File: src/rtl/led_pkg.sv
// Shared definitions for the LED arbiter: FSM encoding, default timing constants
// and the rotating-priority pick used in IDLE.
package led_pkg;

  typedef enum logic [1:0] {
    IDLE  = 2'd0,
    GRANT = 2'd1,
    GAP   = 2'd2
  } state_t;

  localparam int unsigned NUM_REQ             = 4;
  localparam int unsigned DEBOUNCE_CYCLES_DEF = 60000;    // 10 ms at 6 MHz
  localparam int unsigned HOLD_CYCLES_DEF     = 3000000;  // 0.5 s at 6 MHz
  localparam int unsigned GAP_CYCLES_DEF      = 600000;   // 0.1 s at 6 MHz

  // First set request scanning ptr, ptr+1, ... modulo 4 (scan runs backwards so
  // the earliest hit in rotation order is the one left standing).
  function automatic logic [1:0] rr_pick(input logic [3:0] req, input logic [1:0] ptr);
    logic [1:0] idx;
    rr_pick = ptr;
    for (int k = 3; k >= 0; k--) begin
      idx = ptr + 2'(k);
      if (req[idx]) rr_pick = idx;
    end
  endfunction

endpackage

File: src/rtl/btn_debounce.sv
// One button: 2-flop synchronizer into a stable-level debouncer; req is the
// accepted level inverted (pressed = 1).
module btn_debounce
  import led_pkg::*;
#(
  parameter int unsigned DEBOUNCE_CYCLES = DEBOUNCE_CYCLES_DEF
) (
  input  logic clk,
  input  logic rst_n,
  input  logic btn_n,
  output logic req
);

  localparam int unsigned CW = (DEBOUNCE_CYCLES > 1) ? $clog2(DEBOUNCE_CYCLES + 1) : 1;

  logic          sync1;
  logic          sync2;
  logic          stable;
  logic [CW-1:0] cnt;

  // cnt counts consecutive cycles where the synchronized level differs from the
  // accepted one; any return to the accepted level clears it.
  always_ff @(posedge clk or negedge rst_n) begin
    if (!rst_n) begin
      sync1  <= 1'b1;
      sync2  <= 1'b1;
      stable <= 1'b1;
      cnt    <= '0;
    end else begin
      sync1 <= btn_n;
      sync2 <= sync1;
      if (sync2 == stable) begin
        cnt <= '0;
      end else if (cnt == CW'(DEBOUNCE_CYCLES - 1)) begin
        cnt    <= '0;
        stable <= sync2;
      end else begin
        cnt <= cnt + 1'b1;
      end
    end
  end

  assign req = ~stable;

endmodule

File: src/rtl/led_arbiter.sv
// Round-robin arbiter granting one of four debounced buttons a timed LED slot.
//   state | meaning
//   IDLE  | LEDs dark, arbitrate among pending requests this cycle
//   GRANT | owner's LED lit for HOLD_CYCLES cycles, requests ignored
//   GAP   | all LEDs dark for GAP_CYCLES cycles before the next arbitration
module led_arbiter
  import led_pkg::*;
#(
  parameter int unsigned DEBOUNCE_CYCLES = DEBOUNCE_CYCLES_DEF,
  parameter int unsigned HOLD_CYCLES     = HOLD_CYCLES_DEF,
  parameter int unsigned GAP_CYCLES      = GAP_CYCLES_DEF
) (
  input  logic       clk,
  input  logic       rst_n,
  input  logic [3:0] btn_n,
  output logic [3:0] led,
  output logic [1:0] grant_id,
  output logic       busy
);

  logic [3:0]  req;
  logic [1:0]  ptr;
  logic [1:0]  sel;
  logic [31:0] cnt;
  state_t      state;

  for (genvar i = 0; i < NUM_REQ; i++) begin : g_btn
    btn_debounce #(
      .DEBOUNCE_CYCLES(DEBOUNCE_CYCLES)
    ) u_btn (
      .clk  (clk),
      .rst_n(rst_n),
      .btn_n(btn_n[i]),
      .req  (req[i])
    );
  end

  assign sel = rr_pick(req, ptr);

  // cnt is shared by GRANT and GAP and runs from the loaded length down to 1.
  always_ff @(posedge clk or negedge rst_n) begin
    if (!rst_n) begin
      state    <= IDLE;
      led      <= '0;
      grant_id <= '0;
      busy     <= 1'b0;
      ptr      <= '0;
      cnt      <= '0;
    end else begin
      case (state)
        IDLE: begin
          if (|req) begin
            state    <= GRANT;
            grant_id <= sel;
            led      <= 4'b0001 << sel;
            busy     <= 1'b1;
            cnt      <= 32'(HOLD_CYCLES);
          end
        end
        GRANT: begin
          if (cnt <= 32'd1) begin
            state <= GAP;
            led   <= '0;
            ptr   <= grant_id + 2'd1;
            cnt   <= 32'(GAP_CYCLES);
          end else begin
            cnt <= cnt - 32'd1;
          end
        end
        GAP: begin
          if (cnt <= 32'd1) begin
            state <= IDLE;
            busy  <= 1'b0;
            cnt   <= '0;
          end else begin
            cnt <= cnt - 32'd1;
          end
        end
        default: begin
          state <= IDLE;
          led   <= '0;
          busy  <= 1'b0;
          cnt   <= '0;
        end
      endcase
    end
  end

endmodule
File: config.mk
export PLATFORM = ihp-sg13g2
export DESIGN_NAME = led_arbiter
export DESIGN_NICKNAME = d
export VERILOG_FILES = /design/src/rtl/led_pkg.sv /design/src/rtl/btn_debounce.sv /design/src/rtl/led_arbiter.sv
export SDC_FILE = /design/constraint.sdc
export NUM_CORES = 1
export LEC_CHECK = 0
export BUFFER_PORTS_ARGS = -buffer_cell sg13g2_buf_2
export CAP_MARGIN = 20
export CORE_ASPECT_RATIO = 1.25
export CORE_UTILIZATION = 55
export DETAILED_ROUTE_END_ITERATION = 7
export PLACE_DENSITY_LB_ADDON = 0.15
export SYNTH_ARGS = -nofsm -noshare
export SYNTH_HDL_FRONTEND = slang
export SYNTH_SLANG_ARGS = --single-unit
File: constraint.sdc
create_clock -name clk -period 1.54 [get_ports clk]
set_clock_uncertainty 0.1 [all_clocks]
set_input_delay 0.077 -clock clk [delete_from_list [all_inputs] [get_ports clk]]
set_output_delay 0.077 -clock clk [all_outputs]
set_load 0.005 [all_outputs]
==> results of run 1 <==
path summary, 6_finish.rpt:
check,startpoint,endpoint
max reg2reg,cnt[7]$_DFFE_PN0P_,cnt[9]$_DFFE_PN0P_
min reg2reg,g_btn[0].u_btn.sync1$_DFF_PN1_,g_btn[0].u_btn.sync2$_DFF_PN1_
min in group asynchronous,rst_n,g_btn[0].u_btn.cnt[0]$_DFF_PN0_
max,cnt[7]$_DFFE_PN0P_,cnt[9]$_DFFE_PN0P_
min,btn_n[3],g_btn[3].u_btn.sync1$_DFF_PN1_
max in group asynchronous,rst_n,cnt[24]$_DFFE_PN0P_
final cells by class:
type                       count  area [µm²]
fill                         901        6420
sequential                   119        5840
multi-input combinational    431        4480
clock buffer                  49        1500
timing repair buffer          94         898
inverter                      28         158
clock inverter                 9        49.0
metrics by stage:
step	instance area (µm²)	power, mW	setup WS, ns	hold slack, ns	cells
CTS	12700	8.67	-0.00822	0.0680	723
global route	12900	8.85	-0.0676	0.0535	730
floorplan	10800	4.31	0.0246	0.0278	617
global placement	11100	4.37	0.00431	0.0848	659
finish	12900	8.63	-0.0124	0.0874	730
detailed placement	11100	4.37	-0.0514	0.0850	659
kinds of logic after synthesis:
kind of cell | after synthesis
DFF | 119
xor gates and xnor gates | 73
muxes | 6
buffers and inverters | 67
and+or+nand+nor | 265
AOI/OAI and AO/OA | 87
worst reg2reg max path, stage by stage (launching register included):
cell and delay, ns:
dfrbpq_1 0.20, nor4_2 0.25, nand2_2 0.11, nor4_2 0.20, buf_8 0.14, buf_8 0.08, nor3_2 0.03, o21ai_1 0.14
and4_1 0.18
what timing repair did:
item                                   in CTS  in global routing
setup endpoints to repair                  28                 37
setup buffers                               1                  8
endpoints found under the hold margin      10                  0
resized for setup                           1                 18
gates cloned                                0                  0
pin swaps                                   2                 12
hold buffers                                5                  0
power groups by stage:
| stage | combinational [mW] | clock [mW] | sequential (mW) |
|---|---|---|---|
| after floorplan | 0.0399 | 0 | 4.27 |
| after global placement | 0.0978 | 0 | 4.27 |
| after detailed placement | 0.101 | 0 | 4.27 |
| after CTS | 0.109 | 4.32 | 4.24 |
| after global routing | 0.120 | 4.49 | 4.24 |
| final | 0.107 | 4.28 | 4.24 |
registers in the layout (all words and copies together), names as in the netlist:
name                flops
g_btn.u_btn.sync2       4
state                   2
g_btn.u_btn.sync1       4
grant_id                2
g_btn.u_btn.stable      4
led                     4
cnt                    32
g_btn.u_btn.cnt        64
ptr                     2
busy                    1
cell usage in the layout (no fill, tap or decap), types with 5 or more instances in the layout:
cell / n
nor4_1: 10
nor3_2: 6
buf_2: 20
nand4_1: 20
dlygate4sd3_1: 5
or2_1: 10
nand2b_1: 12
o21ai_1: 43
xor2_1: 33
buf_8: 38
mux2_1: 6
a22oi_1: 9
and3_1: 5
nand2_1: 37
nand3_1: 23
a21oi_1: 22
nor2_1: 89
xnor2_1: 40
a21o_1: 11
and2_1: 10
nor3_1: 14
inv_1: 36
nor2b_1: 8
buf_16: 17
dfrbpq_1: 116
nor4_2: 10
buf_1: 61
per-layer routing:
layer / vias to the layer above / GRT usage (%) / wire length (µm)
Metal5: - / 0 / 0
Metal1: 2388 / - / -
Metal2: 2083 / 21.1 / 9830
Metal4: 0 / 0 / 515
Metal3: 91 / 10.8 / 6720
==> metrics.txt, run 1 <==
ys flop type dfrbpq_1; Fin. Hold Viols 0; RSZ-0062 raised after global routing true; reg-to-reg slack, setup -0.01 ns; worst-skew pair later-pin latency 0.36 ns; Core ar. 0.0193 mm²; antenna violations before repair 0; Post-DRT Antenna Nets 0; gr ovfl total 0; Routed WL roughly 17 mm; data arrival time of the worst path 1.68 ns; fmax ~0.64 GHz; die width 161 µm; Data required, critical path between 1.5 and 2 ns; Final WS setup -0.0124 ns; I/O pin cnt 13; Sw Pwr 1.28 mW; Max VDD drop around 0.014 V; largest net degree at the start of global routing 17; PortBufs 12; hold crit path type primary input to register; # diodes 0; CTS H-tree lvls 5; flops & latches, synth ~120; pwr dens 667 mW/mm²; Crit path depth 8; CTS tree done; max-cap violation count 0; Largest stage delay, worst path roughly 0.25 ns; Slew @ Worst Pin ~0.35 ns; vias in the first global route 4592; tapcell count 0; Int Power 7.35 mW; post-layout util 66.8%; post-synthesis compound-gate area fraction 7.90%; fin crit share 101%; CTS max path bufs 3; sequential area share after synthesis approximately 54%; top post-synthesis cells by area dfrbpq_1, nor2_1, xnor2_1, xor2_1, o21ai_1; Die Ht approximately 190 µm; syn_area_per_cell 17.6 µm²; failing checks max-fanout violations, negative setup slack; Lkg Pwr ~500 nW; CP max-delay cell nor4_2; share of cells above drive strength 1 between 10% and 20%; post-synthesis mux area share approximately 1.0%; most instantiated library cell after synthesis dfrbpq_1; max-fanout violation count 1; status complete, but fails checks; Reg clk slew, reported paths 0.03 ns; Synth top area share 53.8%; final setup fails 1; routability cong. between 0.4 and 0.5; vias post-DR about 4600; worst path buffer plus inverter count 2; Yosys top cell by area dfrbpq_1; drt drc 0; vias per inst 6.25; min Tclk post-route 1.55 ns; nets@finish 729; crit-path cells nor4_2 -> nand2_2 -> nor4_2 -> buf_8 -> buf_8 -> nor3_2 -> o21ai_1 -> and4_1; Distinct cells, synth 33; FF-to-FF path depth 8; clock share of power 49.6%; fraction of power consumed by sequential logic 49.2%; P&R area growth vs syn 19.3%; Top delay family on crit path simple AND/OR/NAND/NOR gates; synth warn 1; Final Max Tran Viols 0; Die Area 0.0308 mm²; xor-xnor portion of the synthesized cell area 9.78%; Synth Instances slightly above 600; Startpoint Class register; top post-synthesis cells by count dfrbpq_1, nor2_1, o21ai_1; row count 41; 1st-iter DRT viols 217; critical path fanouts, max 6; CP Class register to register; mapped cell area about 0.011 mm²; hold path depth 3; WL/cell 23.4 µm; CTS Buf Count slightly below 50; gr usage total 7.65%; Setup crit end kind register; Synthesized Nets 623; first-pass detailed-route iteration total 4; Final HPWL DP 12.1 mm; CTS Sinks approximately 120; Root Buffer buf_8; Rel. slew slack 86.0%; setup TNS -0.0124 ns; Initial Utilization 56.0%; fraction of the mapped netlist area in simple logic gates approximately 22%; main combinational cell family by area after synthesis simple AND/OR/NAND/NOR gates; Logic pwr share 1.2%; first-pass GRT wire length between 20 and 30 mm; Switching Fraction between 10% and 20%
(Power assumes the default switching activity.)
==> run 2: changes to the inputs <==
--- a/config.mk
+++ b/config.mk
@@ -5,11 +5,11 @@
 export SDC_FILE = /design/constraint.sdc
 export NUM_CORES = 1
 export LEC_CHECK = 0
-export BUFFER_PORTS_ARGS = -buffer_cell sg13g2_buf_2
 export CAP_MARGIN = 20
 export CORE_ASPECT_RATIO = 1.25
-export CORE_UTILIZATION = 55
+export CORE_UTILIZATION = 56
 export DETAILED_ROUTE_END_ITERATION = 7
+export DONT_BUFFER_PORTS = 1
 export PLACE_DENSITY_LB_ADDON = 0.15
 export SYNTH_ARGS = -nofsm -noshare
 export SYNTH_HDL_FRONTEND = slang
==> metrics.txt, run 2 (synthesis results as in run 1) <==
CTS max path bufs 3; gr usage total 7.60%; final setup fails 0; setup TNS 0 ns; Final Max Tran Viols 0; WL/cell between 20 and 25 µm; first-pass GRT wire length about 27 mm; Hold WS -0.279 ns; hold crit path type primary input to asynchronous set/reset pin; clock share of power 49.8%; Switching Fraction 14.2%; reg-to-reg slack, setup 0.003 ns; Max VDD drop 0.0110 V; Die Area 0.0304 mm²; Final HPWL DP 10.8 mm; vias per inst ~6.4; Core ar. 0.0187 mm²; max-cap violation count 0; Routed WL 16.4 mm; fin crit share 99.8%; Reg clk slew, reported paths around 0.020 ns; vias in the first global route 4441; CTS tree done; routability cong. ~0.47; Lkg Pwr 474 nW; most frequent cells in the layout dfrbpq_1, nor2_1, buf_1; max-fanout violation count 1; PortBufs 0; data arrival time of the worst path ~1.7 ns; Int Power between 7 and 8 mW; CTS Hold Bufs 4; failing checks negative hold slack, max-fanout violations; FF-to-FF Start cnt[28]$_DFFE_PN0P_; gr ovfl total 0; max reg flops between 60 and 70; CTS Buf Count 49; P&R area growth vs syn 17.1%; FF-to-FF path depth 10; worst-skew pair later-pin latency 0.36 ns; Setup crit end kind register; Logic pwr share less than 1%; # diodes 0; RSZ-0062 raised after global routing true; critical path fanouts, max 8; Slew @ Worst Pin around 0.37 ns; first-pass detailed-route iteration total 4; Fin. Hold Viols 119; RR Endpoint cnt[8]$_DFFE_PN0P_; fraction of power consumed by sequential logic 49.7%; vias post-DR between 4000 and 5000; die width 159 µm; Root Buffer buf_8; Data required, critical path 1.68 ns; CP Class register to register; final non-filler cell total between 700 and 800; pwr dens 674 mW/mm²; CTS Sinks 119; Rel. slew slack about 85%; tapcell count 0; Initial Utilization 57.8%; Sw Pwr 1.21 mW; antenna violations before repair 0; share of cells above drive strength 1 about an eighth; Post-DRT Antenna Nets 0; I/O pin cnt 13; placed cell count 633; row count 40; most common cell after layout, fill and taps aside dfrbpq_1; status complete, but fails checks; CTS H-tree lvls 5; drt drc 0; Die Ht between 150 and 200 µm; largest register by flop count g_btn.u_btn.cnt; nets@finish 702; Top Registers g_btn.u_btn.cnt: 64 flops, cnt: 32 flops; 1st-iter DRT viols 243; min Tclk post-route 1.54 ns; Startpoint Class register; largest net degree at the start of global routing 120; fmax 0.651 GHz; post-layout util 67.7%
run 2: how the worst max path moves through the flow:
stage / slack, ns / start / depth (start not counted) / to
finish: 0.003 / cnt[28]$_DFFE_PN0P_ / 10 / cnt[8]$_DFFE_PN0P_
global route: -0.08 / cnt[28]$_DFFE_PN0P_ / 9 / cnt[10]$_DFFE_PN0P_
CTS: 0.01 / cnt[28]$_DFFE_PN0P_ / 9 / cnt[26]$_DFFE_PN0P_
detailed placement: -0.04 / cnt[28]$_DFFE_PN0P_ / 8 / cnt[8]$_DFFE_PN0P_
global placement: 0.004 / cnt[8]$_DFFE_PN0P_ / 8 / cnt[8]$_DFFE_PN0P_
floorplan: 0.02 / cnt[17]$_DFFE_PN0P_ / 8 / cnt[9]$_DFFE_PN0P_
run 2: final cells by class:
class / instances / area, µm²
Clock buffer: 49 / 1500
Clock inverter: 9 / 49.0
Fill cell: 838 / 6040
Inverter: 28 / 158
Multi-Input combinational cell: 431 / 4490
Sequential cell: 119 / 5840
Timing Repair Buffer: 67 / 646
run 2: worst max-delay path, stage by stage, from the launching register on:
cell	delay, ns
dfrbpq_1	0.19
nor4_2	0.16
nand4_1	0.15
buf_2	0.13
nor4_2	0.15
buf_2	0.14
buf_8	0.09
buf_2	0.09
nor3_1	0.05
nor2_1	0.10
o21ai_1	0.07
run 2: metal layers:
layer	up-vias	routed length (µm)	global-route usage [%]
Metal1	2330	-	-
Metal2	2035	9270	20.6
Metal3	109	6650	11.1
Metal4	0	495	0
Metal5	-	0	0
run 2: timing repair:
| action | CTS | global route |
|---|---|---|
| resized for setup | 2 | 21 |
| setup endpoints to repair | 24 | 37 |
| setup buffers | 3 | 6 |
| endpoints found under the hold margin | 123 | 119 |
| pin swaps | 1 | 12 |
run 2: per-stage QoR:
stage | setup slack (ns) | instance area, µm² | hold slack, ns | power (mW)
finish | 0.00325 | 12700 | -0.279 | 8.55
global placement | 0.00395 | 10900 | 0.0304 | 4.31
floorplan | 0.0246 | 10800 | 0.0278 | 4.31
global route | -0.0827 | 12700 | -0.286 | 8.75
detailed placement | -0.0437 | 10900 | 0.0328 | 4.32
CTS | 0.0112 | 12500 | -0.268 | 8.58
run 2: power groups by stage:
stage               Clock (mW)  Sequential, mW  Combinational, mW
finish                    4.25            4.25             0.0493
global route              4.45            4.24             0.0560
CTS                       4.29            4.24             0.0503
detailed placement           0            4.27             0.0434
global placement             0            4.27             0.0420
floorplan                    0            4.27             0.0399
